**config.mk**
```make
export PLATFORM = ihp-sg13g2
export DESIGN_NAME = multi_voice_tone_gen_flat
export DESIGN_NICKNAME = d
export VERILOG_FILES = /design/src/rtl/multi_voice_tone_gen_if.sv /design/src/rtl/multi_voice_tone_gen.sv /design/src/flat_wrapper.sv
export SDC_FILE = /design/constraint.sdc
export NUM_CORES = 1
export LEC_CHECK = 0
export ABC_AREA = 1
export BUFFER_PORTS_ARGS = -buffer_cell sg13g2_buf_2
export CAP_MARGIN = 20
export CORE_AREA = 20 20 246 249
export DETAILED_ROUTE_END_ITERATION = 10
export DIE_AREA = 0 0 266 269
export SLEW_MARGIN = 10
export SYNTH_ARGS = -nofsm -noshare
export SYNTH_HDL_FRONTEND = slang
export SYNTH_SLANG_ARGS = --single-unit
```
**constraint.sdc**
```tcl
create_clock -name clk -period 2.5 [get_ports clk]
set_input_delay 0.5 -clock clk [delete_from_list [all_inputs] [get_ports clk]]
set_output_delay 0.5 -clock clk [all_outputs]
set_load 0.1 [all_outputs]
```
**src/rtl/multi_voice_tone_gen_if.sv**
```systemverilog
// Register-write and sample-output bundle for multi_voice_tone_gen.
// The front end drives the master side and the tone generator sits on the slave side.
interface multi_voice_tone_gen_if #(
  parameter int NUM_CH = 4,
  parameter int FREQ_W = 16,
  parameter int OUT_W  = 8
) ();
  localparam int CH_W = $clog2(NUM_CH);

  logic              wr_en;
  logic [CH_W-1:0]   wr_ch;
  logic [1:0]        wr_reg;
  logic [FREQ_W-1:0] wr_data;
  logic [OUT_W-1:0]  sample_out;
  logic              sample_valid;

  modport master (
    output wr_en, wr_ch, wr_reg, wr_data,
    input  sample_out, sample_valid
  );

  modport slave (
    input  wr_en, wr_ch, wr_reg, wr_data,
    output sample_out, sample_valid
  );
endinterface

```
**src/rtl/multi_voice_tone_gen.sv**
```systemverilog
// Time-multiplexed phase-accumulator tone generator: one voice per clk, one averaged sample per frame.
// Define TONEGEN_NOISE_EN to add a per-voice 16-bit Galois LFSR noise source selected by ctrl bit 6.
module multi_voice_tone_gen #(
  parameter int NUM_CH = 4,
  parameter int ACC_W  = 24,
  parameter int FREQ_W = 16,
  parameter int OUT_W  = 8,
  parameter int VOL_W  = 4
) (
  input logic                  clk,
  input logic                  reset,
  multi_voice_tone_gen_if.slave bus
);
  localparam int CH_W  = $clog2(NUM_CH);
  localparam int SUM_W = OUT_W + CH_W;
  localparam int SHIFT = ACC_W - FREQ_W;

  logic [ACC_W-1:0]  acc_r  [NUM_CH];
  logic [FREQ_W-1:0] freq_r [NUM_CH];
  logic [1:0]        mode_r [NUM_CH];
  logic [VOL_W-1:0]  vol_r  [NUM_CH];
  logic [CH_W-1:0]   slot_r;
  logic [SUM_W-1:0]  sum_r;
  logic              frame_done_r;
  logic [OUT_W-1:0]  sample_r;
  logic              valid_r;

  logic [ACC_W-1:0]  inc_s;
  logic [ACC_W-1:0]  acc_sum_s;
  logic [OUT_W-1:0]  phase_s;
  logic [OUT_W-1:0]  wave_s;
  logic [OUT_W-1:0]  scaled_s;

`ifdef TONEGEN_NOISE_EN
  localparam logic [15:0] LFSR_SEED = 16'hACE1;
  logic [15:0] lfsr_r  [NUM_CH];
  logic        noise_r [NUM_CH];
  logic        carry_s;

  // Right-shifting Galois form of x^16+x^14+x^13+x^11.
  function automatic logic [15:0] lfsr_step(input logic [15:0] v);
    lfsr_step = {1'b0, v[15:1]} ^ (v[0] ? 16'hB400 : 16'h0000);
  endfunction
`endif

  function automatic logic [OUT_W-1:0] shape(input logic [1:0] mode, input logic [OUT_W-1:0] p);
    logic [OUT_W-1:0] tri_v;
    tri_v = {p[OUT_W-2:0], 1'b0};
    case (mode)
      2'd1:    shape = p[OUT_W-1] ? {OUT_W{1'b1}} : {OUT_W{1'b0}};
      2'd2:    shape = p;
      2'd3:    shape = p[OUT_W-1] ? ~tri_v : tri_v;
      default: shape = {OUT_W{1'b0}};
    endcase
  endfunction

  // Waveform and volume scaling for the voice in the current slot.
  always_comb begin
    inc_s   = ACC_W'(freq_r[slot_r]) << SHIFT;
`ifdef TONEGEN_NOISE_EN
    {carry_s, acc_sum_s} = {1'b0, acc_r[slot_r]} + {1'b0, inc_s};
`else
    acc_sum_s = acc_r[slot_r] + inc_s;
`endif
    phase_s = acc_r[slot_r][ACC_W-1 -: OUT_W];
`ifdef TONEGEN_NOISE_EN
    if (noise_r[slot_r]) begin
      wave_s = lfsr_r[slot_r][OUT_W-1:0];
    end else begin
      wave_s = shape(mode_r[slot_r], phase_s);
    end
`else
    wave_s = shape(mode_r[slot_r], phase_s);
`endif
    scaled_s = OUT_W'(({{VOL_W{1'b0}}, wave_s} * {{OUT_W{1'b0}}, vol_r[slot_r]}) >> VOL_W);
  end

  // Per-voice state; a phase-reset write is placed last so it overrides the accumulate.
  always_ff @(posedge clk) begin
    if (reset) begin
      for (int i = 0; i < NUM_CH; i++) begin
        acc_r[i]  <= '0;
        freq_r[i] <= '0;
        mode_r[i] <= 2'd0;
        vol_r[i]  <= '0;
`ifdef TONEGEN_NOISE_EN
        lfsr_r[i]  <= LFSR_SEED;
        noise_r[i] <= 1'b0;
`endif
      end
    end else begin
      for (int i = 0; i < NUM_CH; i++) begin
        if (slot_r == CH_W'(i)) begin
          acc_r[i] <= acc_sum_s;
`ifdef TONEGEN_NOISE_EN
          if (carry_s) begin
            lfsr_r[i] <= lfsr_step(lfsr_r[i]);
          end
`endif
        end
        if (bus.wr_en && (bus.wr_ch == CH_W'(i))) begin
          case (bus.wr_reg)
            2'd0: freq_r[i] <= bus.wr_data;
            2'd1: begin
              mode_r[i] <= bus.wr_data[5:4];
              vol_r[i]  <= bus.wr_data[VOL_W-1:0];
`ifdef TONEGEN_NOISE_EN
              noise_r[i] <= bus.wr_data[6];
`endif
            end
            2'd2: begin
              acc_r[i] <= '0;
`ifdef TONEGEN_NOISE_EN
              lfsr_r[i] <= LFSR_SEED;
`endif
            end
            default: ;
          endcase
        end
      end
    end
  end

  // Slot sequencing, frame mixing and the registered sample output.
  always_ff @(posedge clk) begin
    if (reset) begin
      slot_r       <= '0;
      sum_r        <= '0;
      frame_done_r <= 1'b0;
      sample_r     <= '0;
      valid_r      <= 1'b0;
    end else begin
      slot_r       <= slot_r + CH_W'(1);
      sum_r        <= (slot_r == '0) ? SUM_W'(scaled_s) : sum_r + SUM_W'(scaled_s);
      frame_done_r <= (slot_r == CH_W'(NUM_CH - 1));
      valid_r      <= frame_done_r;
      if (frame_done_r) begin
        sample_r <= OUT_W'(sum_r >> CH_W);
      end
    end
  end

  assign bus.sample_out   = sample_r;
  assign bus.sample_valid = valid_r;
endmodule

```
**src/flat_wrapper.sv**
```systemverilog
// flat-port wrapper written by rule: the top's interface ports become plain ports
module multi_voice_tone_gen_flat 
#(
  parameter int NUM_CH = 4,
  parameter int ACC_W  = 24,
  parameter int FREQ_W = 16,
  parameter int OUT_W  = 8,
  parameter int VOL_W  = 4
)
  (clk, reset, bus_wr_en, bus_wr_ch, bus_wr_reg, bus_wr_data, bus_sample_out, bus_sample_valid);
  multi_voice_tone_gen_if #(.NUM_CH(NUM_CH), .FREQ_W(FREQ_W), .OUT_W(OUT_W)) bus_i ();
  input logic clk;
  input logic reset;
  input wire logic [$bits(bus_i.wr_en)-1:0] bus_wr_en;
  input wire logic [$bits(bus_i.wr_ch)-1:0] bus_wr_ch;
  input wire logic [$bits(bus_i.wr_reg)-1:0] bus_wr_reg;
  input wire logic [$bits(bus_i.wr_data)-1:0] bus_wr_data;
  output wire logic [$bits(bus_i.sample_out)-1:0] bus_sample_out;
  output wire logic [$bits(bus_i.sample_valid)-1:0] bus_sample_valid;
  assign bus_i.wr_en = bus_wr_en;
  assign bus_i.wr_ch = bus_wr_ch;
  assign bus_i.wr_reg = bus_wr_reg;
  assign bus_i.wr_data = bus_wr_data;
  assign bus_sample_out = bus_i.sample_out;
  assign bus_sample_valid = bus_i.sample_valid;
  multi_voice_tone_gen #(.NUM_CH(NUM_CH), .ACC_W(ACC_W), .FREQ_W(FREQ_W), .OUT_W(OUT_W), .VOL_W(VOL_W)) u_core (.clk(clk), .reset(reset), .bus(bus_i));
endmodule
```
## Word-level counts from Yosys, hierarchy flattened

Memory sizes are Yosys's and may differ from the RTL's. A register that Yosys moved wholly into a read port is not among the register bits.
Cells that the tools add are included.

- Flip-flop bits (word level): 22
- RAM bits: 184
- Input port bits: 23
- Output and inout bits: 9
- Word-level logic and storage cells: 135
- Memories: 4

- Add/subtract/negate cells: 3
- Multiply operators: 1
- Equality and inequality tests: 11
- Mux-type cells: 81
- Bitwise operators: 21
- Reduce and logical (&&, ||, !) cells: 8

Memories:

| memory | words | bits a word | read ports | clocked after memory_dff | write ports | RTL line | source |
|---|---|---|---|---|---|---|---|
| u_core.acc_r | 4 | 24 | 1 | 1 | 4 | multi_voice_tone_gen.sv:18 | `logic [ACC_W-1:0] acc_r [NUM_CH];` |
| u_core.freq_r | 4 | 16 | 1 | 1 | 4 | multi_voice_tone_gen.sv:19 | `logic [FREQ_W-1:0] freq_r [NUM_CH];` |
| u_core.vol_r | 4 | 4 | 1 | 1 | 4 | multi_voice_tone_gen.sv:21 | `logic [VOL_W-1:0] vol_r [NUM_CH];` |
| u_core.mode_r | 4 | 2 | 1 | 1 | 4 | multi_voice_tone_gen.sv:20 | `logic [1:0] mode_r [NUM_CH];` |

Operators by type and width:

| kind | count |
|---|---|
| 24-bit two-way mux | 8 |
| 16-bit two-way mux | 4 |
| 1-bit two-way mux | 53 |
| 24-bit adder | 1 |
| 8-bit two-way mux | 3 |
| 8-bit case mux with 3 select lines | 1 |
| 1-bit bitwise OR | 20 |
| 2-bit two-way mux | 8 |
| 4-bit two-way mux | 4 |
| 2-bit == test, second input constant | 7 |
| 8-bit by 4-bit multiplier with 12-bit output | 1 |
| 10-bit by 8-bit adder with 10-bit output | 1 |
| 2-bit by 1-bit == test with 1-bit output, second input constant | 4 |
| 8-bit inverter | 1 |
| 2-bit zero test | 3 |
| 1-bit logical AND | 4 |
| 2-bit by 1-bit adder with 2-bit output, second input constant | 1 |
| 2-bit OR reduction | 1 |

## Longest topological paths before layout

Gate-level depths: netlist of the first run.

- Depth in word-level cells: 6
- Mapped depth: 41
- Gate-level depth less buffers: 39

## Worst setup path after synthesis of the first run

Ideal clock, no wire load.

- Path kind: register to register
- Start: reg u_core.slot_r[1]
- End: reg u_core.sum_r[9]
- Data arrival time: 2,652 ps
- Slack: -276 ps
- Stages on the path, launching flop included: 32
- Buffers on the path: 2
- Clock period less this slack: 2,776 ps
- Cells stage by stage: dfrbpq_1 buf_8 buf_16 nor2_2 nand2_2 nand2_1 nor2_2 nor2_2 nand3_1 nand2_2 nand2_2 xnor2_1 nor2_2 nor2_1 inv_2 xnor2_1 xnor2_1 xnor2_1 nor3_1 or2_1 nand2_2 o21ai_1 a21oi_2 o21ai_1 nand2_2 nand2_2 nand2_2 nand2_2 nand2_2 nand2_2 nand3_1 a21oi_1

RTL lines:

| element | RTL line | source |
|---|---|---|
| from (decl) | multi_voice_tone_gen.sv:22 | `logic [CH_W-1:0] slot_r;` |
| from (signal assigned) | multi_voice_tone_gen.sv:133 | `slot_r <= slot_r + CH_W'(1);` |
| to (signal assigned) | multi_voice_tone_gen.sv:134 | `sum_r <= (slot_r == '0) ? SUM_W'(scaled_s) : sum_r + SUM_W'(scaled_s);` |
| to (decl) | multi_voice_tone_gen.sv:23 | `logic [SUM_W-1:0] sum_r;` |

==> results by group, run 1 <==
Min path
  • Hold Path Class: flip-flop to flip-flop
  • Hold Crit Start: u_core.freq_r[3][11]$_SDFFCE_PN0P_
  • End point of the worst hold path: u_core.freq_r[3][11]$_SDFFCE_PN0P_
  • Cell count of the worst hold path: 2

Routing
  • Vias per Instance: 5.31
  • Routed via count: 9838
  • Number of nets with antenna violations after routing: 0
  • Count of routing violations after the opening detailed-route iteration: 456
  • Remaining design rule violation count: 0
  • First drt pass iteration count: 4
  • Average detailed-routed wire length per instance: 21.6 microns
  • Wire length after detailed routing: 40000 microns

Clocking
  • Clock buffer depth: 3
  • Count of clock tree sinks: 174
  • CTS Root Cell: buf_8
  • Clock tree from TritonCTS: built
  • Clock edge transition at the registers on the reported setup and hold paths: 30 ps
  • Maximum level of the CTS H-tree: 5
  • Worst-skew pair later-pin latency: 380 ps
  • TritonCTS buffer count: 49

Critical path
  • Total buffers and inverters traversed by the critical path: 10
  • Worst endpoint required time: 2750 ps
  • Cell type of the slowest stage on the worst timing path: dfrbpq_2
  • Start of the worst register-to-register path: u_core.slot_r[0]$_SDFF_PP0_
  • Reg2Reg Depth: 31
  • Setup slack of the most critical reg-to-reg path: -680 ps
  • Setup crit end kind: flip-flop
  • Most numerous cell on the critical path: buf_1
  • Arrival time worst endpoint: 3430 ps
  • Worst path max stage delay: 220 ps
  • Crit path max-delay family: simple AND/OR/NAND/NOR gates
  • Type of element launching the critical path: flip-flop
  • Critical path startpoint: u_core.slot_r[0]$_SDFF_PP0_
  • Startpoint-to-endpoint class of the critical path: flip-flop to flip-flop
  • Endpoint of the worst-slack reg-to-reg timing path: u_core.sum_r[5]$_SDFF_PP0_
  • Crit-path max FO: 6

Synthesis
  • Top cells by count, synth: 306 x nand2_1, 185 x o21ai_1, 174 x dfrbpq_1
  • Cells after Synth: 1250
  • Area of the mapped netlist: 17700 sq um
  • Xor and xnor fraction of the mapped netlist area: 3.78%
  • Post-synthesis simple-gate area fraction: 24.9%
  • Synth area leader: dfrbpq_1
  • Fraction of the mapped netlist area in compound gates: 15.5%
  • Number of warnings printed during yosys synthesis: 1
  • Post-synth top area share: 48.3%
  • Fraction of synthesized area in multiplexers: 0%
  • Seq/Total Area, Yosys: 48.3%
  • Mean cell area of the mapped netlist: 14.1 sq um
  • Main combinational cell family by area after synthesis: simple AND/OR/NAND/NOR gates
  • Count leader, synth: nand2_1
  • Number of synthesized register bits: 174
  • Post-synth cell types: 35
  • Leading register cell type out of synthesis: dfrbpq_1
  • Top cells by area, synth: dfrbpq_1 48%, nand2_1 13%, o21ai_1 9.5%

Final layout
  • Final antenna diode count: 0
  • Area growth from synthesis to layout: 33.2%
  • Ratio of cells with drive above 1 in the final layout: 13.1%
  • Number of fill cells in the layout: 3087
  • Net count of the finished layout: 1864
  • Non-filler instance count after layout: 1853
  • Final Core Density: 46.8%

Place
  • Global placer's final weighted congestion: 0.478
  • Placed Instances: 1678
  • HPWL after detailed placement: 29200 microns
  • PortBufs: 31

Floorplan
  • Die area: 71600 sq um
  • Number of ports placed on the die boundary: 32
  • CORE AREA: 50300 sq um
  • Tap cells: 0
  • Cell row count: 59
  • Height of the chip: 269 microns
  • Starting utilization of the core area: 35.1%
  • Die X: 266 microns

Power and ir drop
  • Fraction of power spent switching nets: 17.3%
  • Pwr Density: 299 nW/um^2
  • Part of the power in combinational logic: 4.8%
  • Share of total power in sequential cells: 54.3%
  • Internal Dissipation: 5820 uW
  • Largest voltage drop on the vdd net: 9.51 mV
  • Switching component of the power: 1220 uW
  • Clk pwr share: 40.9%
  • Pleak: 1.78 uW

Timing
  • Actual slew at the worst max-slew pin: 528 ps
  • Min Hold Slack: 288 ps
  • Final-report hold violation count: 0
  • Normalized max-slew margin: 78.9%
  • Number of max-fanout violations in the final report: 1
  • Clock skew: 13.1 ps
  • Number of max-slew violations in the final report: 0
  • Min cycle time layout: 3180 ps
  • Share of the cycle needed by the critical path after routing: 127%
  • Smallest setup slack after layout: -676 ps
  • Max frequency: 315 MHz
  • Setup repair after global routing missed its margin: yes
  • Final setup viols: 44

Global route
  • First-pass GRT wire length: 60900 microns
  • Number of global-route vias before repair: 9578
  • Pin count of the biggest net entering global routing: 17
  • Grt total ovfl: 0
  • Global-route usage over all layers: 7.16%
  • Initial antenna violation count: 0

Run status
  • Result of the run: complete, but fails checks
  • Violated checks: max-fanout violations, negative setup slack

Run
  • Max-cap violations: 0
[routing by layer]
layer	wire, microns	track usage (%)
Metal5	0	0
Metal4	1490	0.113
Metal3	16100	10.8
Metal2	22400	18.4
[through the flow]
step	setup WS [ps]	power (uW)	setup TNS, ps	cell area [sq um]
2_1_floorplan	-252	4040	-771	18900
3_3_place_gp	-538	4160	-9370	20800
3_5_place_dp	-600	4160	-12020	20800
4_1_cts	-475	7040	-8340	23100
5_1_grt	-919	7230	-28840	23500
6_report	-676	7040	-18400	23500
[logic make-up after synthesis]
logic type	after synthesis
xor+xnor	46
simple gates	544
flops	174
other cells	1
compound gates	284
buf+inv	201
[power by group through the flow]
stage / clock network (uW) / registers, uW / logic, uW
2_1_floorplan: 0 / 3870 / 173
3_3_place_gp: 0 / 3860 / 299
3_5_place_dp: 0 / 3860 / 302
4_1_cts: 2900 / 3820 / 320
5_1_grt: 3030 / 3820 / 373
6_report: 2880 / 3830 / 339
[state kept, by name, summed over array words and instances, names as in the netlist]
name / count
u_core.sum_r: 10
u_core.bus.sample_out: 8
u_core.slot_r: 2
u_core.frame_done_r: 1
u_core.vol_r: 16
u_core.freq_r: 64
u_core.acc_r: 64
u_core.bus.sample_valid: 1
u_core.mode_r: 8
[layout make-up]
type	instances	area (sq um)	area share, %
Sequential cell	174	8530	36.3
Tie cell	174	1260	5.37
Multi-Input combinational cell	874	8040	34.2
Inverter	156	880	3.74
Timing Repair Buffer	412	3230	13.7
Clock buffer	49	1500	6.39
Clock inverter	14	76.2	0.324
[worst reg2reg max path, delay by kind of cell (launching register included)]
family / cells / stage delay (ps)
xor gates and xnor gates: 6 / 820
DFF: 1 / 220
and+or+nand+nor: 13 / 1030
buffers and inverters: 10 / 820
AOI/OAI and AO/OA: 2 / 200
[placed cells by master (no fill, tap or decap), types with 10 or more instances in the layout]
cell type  count
nand2b_1      12
a21oi_2       13
buf_1        339
tiehi        174
xnor2_1       32
nand3_1       70
buf_8         39
a22oi_1       41
inv_1        161
and2_1        10
nor2_1        47
a21oi_1       31
dfrbpq_1     172
xor2_1        14
buf_2         63
nor2_2        24
nand2_1      275
buf_16        16
nand2_2       60
o21ai_1      185
nor2b_1       13
[how the worst max path moves through the flow]
| stage | end | slack [ps] | cells after the start |
|---|---|---|---|
| after floorplan | u_core.sum_r[9]$_SDFF_PP0_ | -250 | 31 |
| final | u_core.sum_r[5]$_SDFF_PP0_ | -680 | 31 |
| after CTS | u_core.sum_r[9]$_SDFF_PP0_ | -470 | 31 |
| after global placement | u_core.sum_r[9]$_SDFF_PP0_ | -540 | 34 |
| after detailed placement | u_core.sum_r[9]$_SDFF_PP0_ | -600 | 30 |
| after global routing | u_core.sum_r[9]$_SDFF_PP0_ | -920 | 32 |
[repair_timing]
item / CTS / global route
resized for setup: 51 / 34
endpoints found under the setup margin: 40 / 45
pin swaps: 50 / 61
hold buffers: 0 / 0
setup buffers: 70 / 51
Power figures use the tool's default switching activity.
==> run 2: changes to the inputs <==
- SETUP_SLACK_MARGIN: unset -> 0.5
==> results by group, run 2 (same netlist as run 1, synthesis figures left out) <==
Run status
  • Result of the run: complete, but fails checks
  • Violated checks: max-fanout violations, negative setup slack

Min path
  • Hold Path Class: flip-flop to flip-flop
  • Hold Crit Start: u_core.freq_r[3][12]$_SDFFCE_PN0P_
  • End point of the worst hold path: u_core.freq_r[3][12]$_SDFFCE_PN0P_
  • Cell count of the worst hold path: 2 (unchanged)

Global route
  • Initial antenna violation count: 0 (unchanged)
  • First-pass GRT wire length: 60000 microns (-1.4%)
  • Pin count of the biggest net entering global routing: 17 (unchanged)
  • Global-route usage over all layers: 7.07% (-0.092 points)
  • Grt total ovfl: 0 (unchanged)
  • Number of global-route vias before repair: 9595 (+0.18%)

Place
  • Global placer's final weighted congestion: 0.475 (-0.63%)
  • HPWL after detailed placement: 29100 microns (-0.28%)
  • Post-place setup slack: -702 ps (-102 ps)
  • PortBufs: 31 (unchanged)
  • Placed Instances: 1689 (+0.66%)

Floorplan
  • Height of the chip: 269 microns (unchanged)
  • Cell row count: 59 (unchanged)
  • Die X: 266 microns (unchanged)
  • CORE AREA: 50300 sq um (unchanged)
  • Number of ports placed on the die boundary: 32 (unchanged)
  • Starting utilization of the core area: 35.1% (unchanged)
  • Tap cells: 0 (unchanged)
  • Die area: 71600 sq um (unchanged)

Clocking
  • Worst-skew pair later-pin latency: 380 ps (about the same)
  • Count of clock tree sinks: 174 (unchanged)
  • TritonCTS buffer count: 49 (unchanged)
  • Maximum level of the CTS H-tree: 5 (unchanged)
  • CTS Root Cell: buf_8
  • Clock edge transition at the registers on the reported setup and hold paths: 30 ps (about the same)
  • Clock buffer depth: 3 (unchanged)
  • Clock tree from TritonCTS: built

Timing
  • Max frequency: 320 MHz (+1.5%)
  • Clock skew: 12.9 ps (-0.289 ps)
  • Number of max-fanout violations in the final report: 1 (unchanged)
  • Min Hold Slack: 289 ps (+1.19 ps)
  • Actual slew at the worst max-slew pin: 497 ps (-31.1 ps)
  • Setup repair after global routing missed its margin: yes
  • Setup TNS after final layout: -9040 ps (+9360 ps)
  • Min cycle time layout: 3130 ps (-48.0 ps)
  • Smallest setup slack after layout: -628 ps (+48.0 ps)
  • Share of the cycle needed by the critical path after routing: 125% (-1.9 points)
  • Normalized max-slew margin: 80.2% (+1.2 points)
  • Number of max-slew violations in the final report: 0 (unchanged)
  • Final setup viols: 34 (-23%)
  • Final-report hold violation count: 0 (unchanged)

Final layout
  • Net count of the finished layout: 1815 (-2.6%)
  • Number of fill cells in the layout: 3095 (+0.26%)
  • Final Core Density: 45.9% (-0.80 points)
  • Most frequent cells in the layout: 291 x nand2_1, 291 x buf_1, 185 x o21ai_1
  • Final antenna diode count: 0 (unchanged)
  • Largest regs: u_core.acc_r (64), u_core.freq_r (64), u_core.vol_r (16)
  • Ratio of cells with drive above 1 in the final layout: 12.3% (-0.81 points)
  • Area growth from synthesis to layout: 30.9%
  • Non-filler instance count after layout: 1804 (-2.6%)

Critical path
  • Worst endpoint required time: 2740 ps (about the same)
  • Setup crit end kind: flip-flop
  • Type of element launching the critical path: flip-flop
  • Start of the worst register-to-register path: u_core.slot_r[0]$_SDFF_PP0_
  • Setup slack of the most critical reg-to-reg path: -630 ps (+50 ps)
  • Startpoint-to-endpoint class of the critical path: flip-flop to flip-flop
  • Endpoint of the worst-slack reg-to-reg timing path: u_core.sum_r[9]$_SDFF_PP0_
  • Cell type of the slowest stage on the worst timing path: dfrbpq_2
  • Worst path max stage delay: 220 ps (about the same)
  • Arrival time worst endpoint: 3370 ps (-60 ps)
  • Reg2Reg Depth: 32 (+3.2%)
  • Most numerous cell on the critical path: nand2_2
  • Crit-path max FO: 8 (+2)

Routing
  • Vias per Instance: 5.26 (-0.98%)
  • Metal2 wire length: 21400 microns (-4.4%)
  • Count of routing violations after the opening detailed-route iteration: 462 (+1.3%)
  • Number of nets with antenna violations after routing: 0 (unchanged)
  • Average detailed-routed wire length per instance: 21.2 microns (-1.8%)
  • Wire length after detailed routing: 38200 microns (-4.4%)
  • Metal4 WL: 1040 microns (-30%)
  • Remaining design rule violation count: 0 (unchanged)
  • Routed via count: 9484 (-3.6%)
  • First drt pass iteration count: 5 (+1)
  • Metal3 Wirelength: 15800 microns (-2.2%)

Run
  • Max-cap violations: 0 (unchanged)

Power and ir drop
  • Largest voltage drop on the vdd net: 5.88 mV (-38%)
  • Pleak: 1.81 uW (+1.7%)
  • Pwr Density: 303 nW/um^2 (+1.3%)
[run 2: cell types whose count changed in the layout (fill, tap and decap cells not counted), moves of 2 or more]
cell | before | now
nand2_2 | 60 | 44
buf_1 | 339 | 291
nand2_1 | 275 | 291
buf_4 | 4 | 7
a21oi_2 | 13 | 11
buf_2 | 63 | 58
a21oi_1 | 31 | 33
[run 2: what timing repair did]
| action | 4_1_cts | 5_1_grt |
|---|---|---|
| hold endpoints to repair | 0 | 0 |
| setup buffers | 37 | 15 |
| endpoints found under the setup margin | 62 | 62 |
| hold buffers | 0 | 0 |
| resized for setup | 29 | 30 |
| pin swaps | 32 | 27 |
[run 2: layer usage]
metal | GRT usage (%) | vias to the layer above | part of all wire (%)
Metal5 | 0 | - | 0
Metal4 | 0.00596 | 0 | 2.7
Metal3 | 11.1 | 170 | 41
Metal2 | 17.8 | 4198 | 56
Metal1 | - | 5116 | -
[run 2: cell type report]
cell class              count  area, sq um  area share (%)
clock buffers              49         1500            6.51
clock inverters            14         76.2           0.330
inverters                 156          880            3.81
multi-input cells         874         7960            34.4
flip-flops and latches    174         8530            36.9
tie cells                 174         1260            5.46
repair buffers            363         2900            12.6
[run 2: power breakdown]
group,internal (uW),switching [uW],total (uW)
sequential,3810,12.7,3830
combinational,88.3,235,323
clock,1920,947,2860
total,5820,1190,7010
[run 2: worst max-delay path by stage]
stage	startpoint	to	slack (ps)	depth (start not counted)
after global routing	u_core.slot_r[0]$_SDFF_PP0_	u_core.sum_r[9]$_SDFF_PP0_	-860	37
final	u_core.slot_r[0]$_SDFF_PP0_	u_core.sum_r[9]$_SDFF_PP0_	-630	32
after global placement	u_core.slot_r[1]$_SDFF_PP0_	u_core.sum_r[9]$_SDFF_PP0_	-600	31
after CTS	u_core.slot_r[1]$_SDFF_PP0_	u_core.sum_r[9]$_SDFF_PP0_	-520	37
after floorplan	u_core.slot_r[1]$_SDFF_PP0_	u_core.sum_r[9]$_SDFF_PP0_	-250	31
after detailed placement	u_core.slot_r[1]$_SDFF_PP0_	u_core.sum_r[9]$_SDFF_PP0_	-700	32
[run 2: metrics by stage]
stage | power [uW] | cell area, sq um
floorplan | 4040 | 19000
global placement | 4160 | 20900
detailed placement | 4160 | 20900
CTS | 7020 | 22900
global route | 7200 | 23100
finish | 7010 | 23100
[run 2: worst max-delay path, delay by kind of cell, from the launching register on]
kind                      cells  cell delay (ps)
and+or+nand+nor              23             1730
AOI/OAI and AO/OA             5              600
buffers and inverters         3              330
xor gates and xnor gates      1              150
DFF                           1              220
==> run 3: changes to the inputs <==
- MAX_ROUTING_LAYER: unset -> Metal4
==> results by group, run 3 (same netlist as run 1, synthesis figures left out) <==
Run status
  • Result of the run: complete, but fails checks
  • Violated checks: max-fanout violations, negative setup slack

Min path
  • Hold Crit Start: u_core.freq_r[3][12]$_SDFFCE_PN0P_
  • Cell count of the worst hold path: 2 (unchanged)
  • End point of the worst hold path: u_core.freq_r[3][12]$_SDFFCE_PN0P_
  • Hold Path Class: flip-flop to flip-flop

Final layout
  • Most frequent cells in the layout: 291 x nand2_1, 291 x buf_1, 185 x o21ai_1
  • Area growth from synthesis to layout: 30.9% (unchanged)
  • Final std cell area, no fill: 23100 sq um (unchanged)
  • Largest regs: u_core.acc_r (64), u_core.freq_r (64), u_core.vol_r (16)
  • Net count of the finished layout: 1815 (unchanged)
  • Ratio of cells with drive above 1 in the final layout: 12.3% (unchanged)
  • Final antenna diode count: 0 (unchanged)

Global route
  • Grt total ovfl: 0 (unchanged)
  • Initial antenna violation count: 0 (unchanged)
  • First-pass GRT wire length: 60200 microns (+0.24%)
  • Pin count of the biggest net entering global routing: 17 (unchanged)
  • Number of global-route vias before repair: 9668 (+0.76%)
  • Global-route usage over all layers: 9.73% (+2.7 points)

Routing
  • Routed via count: 9482 (-0.021%)
  • Remaining design rule violation count: 0 (unchanged)
  • First drt pass iteration count: 5 (unchanged)
  • Count of routing violations after the opening detailed-route iteration: 475 (+2.8%)
  • Number of nets with antenna violations after routing: 0 (unchanged)
  • Wire length after detailed routing: 38200 microns (about the same)
  • Average detailed-routed wire length per instance: 21.2 microns (about the same)
  • Vias per Instance: 5.26 (about the same)

Clocking
  • Worst-skew pair later-pin latency: 380 ps (about the same)
  • TritonCTS buffer count: 49 (unchanged)
  • Clock tree from TritonCTS: built
  • Clock buffer depth: 3 (unchanged)
  • Maximum level of the CTS H-tree: 5 (unchanged)
  • Clock edge transition at the registers on the reported setup and hold paths: 30 ps (about the same)
  • Hold buffers post-CTS: 0 (unchanged)
  • Count of clock tree sinks: 174 (unchanged)
  • CTS Root Cell: buf_8

Place
  • PortBufs: 31 (unchanged)
  • Global placer's final weighted congestion: 0.584 (+23%)
  • HPWL after detailed placement: 29100 microns (unchanged)
  • Post-place setup slack: -702 ps (unchanged)
  • Post-placement cell area: 20900 sq um (unchanged)

Timing
  • Number of max-fanout violations in the final report: 1 (unchanged)
  • Share of the cycle needed by the critical path after routing: 125% (about the same)
  • Number of max-slew violations in the final report: 0 (unchanged)
  • Min Hold Slack: 289 ps (-0.0230 ps)
  • Min cycle time layout: 3130 ps (-0.866 ps)
  • Actual slew at the worst max-slew pin: 499 ps (+1.73 ps)
  • Clock skew: 11.5 ps (-1.32 ps)
  • Smallest setup slack after layout: -627 ps (+0.866 ps)
  • Final setup viols: 35 (+2.9%)
  • Normalized max-slew margin: 80.1% (about the same)
  • Setup TNS after final layout: -9060 ps (-21.5 ps)
  • Max frequency: 320 MHz (about the same)
  • Setup repair after global routing missed its margin: yes
  • Final-report hold violation count: 0 (unchanged)

Critical path
  • Cell type of the slowest stage on the worst timing path: dfrbpq_2
  • Crit-path max FO: 8 (unchanged)
  • Worst endpoint required time: 2740 ps (about the same)
  • Start of the worst register-to-register path: u_core.slot_r[0]$_SDFF_PP0_
  • Worst path max stage delay: 220 ps (about the same)
  • Setup crit end kind: flip-flop
  • Critical path startpoint: u_core.slot_r[0]$_SDFF_PP0_
  • Arrival time worst endpoint: 3370 ps (about the same)
  • Type of element launching the critical path: flip-flop
  • Reg2Reg Depth: 32 (unchanged)
  • Most numerous cell on the critical path: nand2_2
  • Endpoint of the worst-slack reg-to-reg timing path: u_core.sum_r[9]$_SDFF_PP0_
  • Startpoint-to-endpoint class of the critical path: flip-flop to flip-flop
  • Setup slack of the most critical reg-to-reg path: -630 ps (about the same)

Floorplan
  • Die X: 266 microns (unchanged)
  • Cell row count: 59 (unchanged)
  • CORE AREA: 50300 sq um (unchanged)
  • Tap cells: 0 (unchanged)
  • Starting utilization of the core area: 35.1% (unchanged)
  • Number of ports placed on the die boundary: 32 (unchanged)
  • Die area: 71600 sq um (unchanged)
  • Height of the chip: 269 microns (unchanged)

Power and ir drop
  • Pwr Density: 303 nW/um^2 (about the same)
  • Largest voltage drop on the vdd net: 5.90 mV (+0.40%)
  • Pleak: 1.81 uW (unchanged)

Run
  • Max-cap violations: 0 (unchanged)
==> run 3: repair_timing <==
item	CTS	global route
pin swaps	32	27
resized for setup	29	30
setup endpoints to repair	62	62
setup buffers	37	15
cloned	0	0
==> run 3: final cells by class <==
class                   count  area, sq um
flip-flops and latches    174         8530
clock inverters            14         76.2
multi-input cells         874         7960
fillers                  3095        27200
tie cells                 174         1260
clock buffers              49         1500
repair buffers            363         2900
inverters                 156          880
==> run 3: metrics by stage <==
| step | total power (uW) | std cells | util (%) |
|---|---|---|---|
| 6_report | 7010 | 1804 | 45.9 |
| 5_1_grt | 7200 | 1804 | 45.9 |
| 4_1_cts | 7020 | 1789 | 45.5 |
| 3_5_place_dp | 4160 | 1689 | 41.6 |
| 3_3_place_gp | 4160 | 1689 | 41.6 |
| 2_1_floorplan | 4040 | 1423 | - |
==> run 3: critical path, delay by kind of cell, from the launching register on <==
family,cells,cell delay [ps]
AND/OR/NAND/NOR,23,1720
AO/OA/AOI/OAI,5,600
buffers and inverters,3,330
flip-flops,1,220
XOR/XNOR,1,150
==> run 3: how the worst max path moves through the flow <==
stage	endpoint	slack, ps	cells after the start
after floorplan	u_core.sum_r[9]$_SDFF_PP0_	-250	31
after global placement	u_core.sum_r[9]$_SDFF_PP0_	-600	31
after detailed placement	u_core.sum_r[9]$_SDFF_PP0_	-700	32
after CTS	u_core.sum_r[9]$_SDFF_PP0_	-520	37
after global routing	u_core.sum_r[9]$_SDFF_PP0_	-860	37
final	u_core.sum_r[9]$_SDFF_PP0_	-630	32
==> run 3: routing by layer <==
metal,wire length [microns],track usage [%],share of wire [%],vias up
Metal1,-,-,-,5115
Metal2,21200,17.8,56,4180
Metal3,15800,11.1,41,187
Metal4,1200,0,3.1,0
Metal5,0,-,0,-
==> run 3: where the power goes <==
part           internal (uW)  total, uW  switching (uW)
combinational           88.3        324             235
sequential              3810       3830            12.7
clock                   1920       2860             948
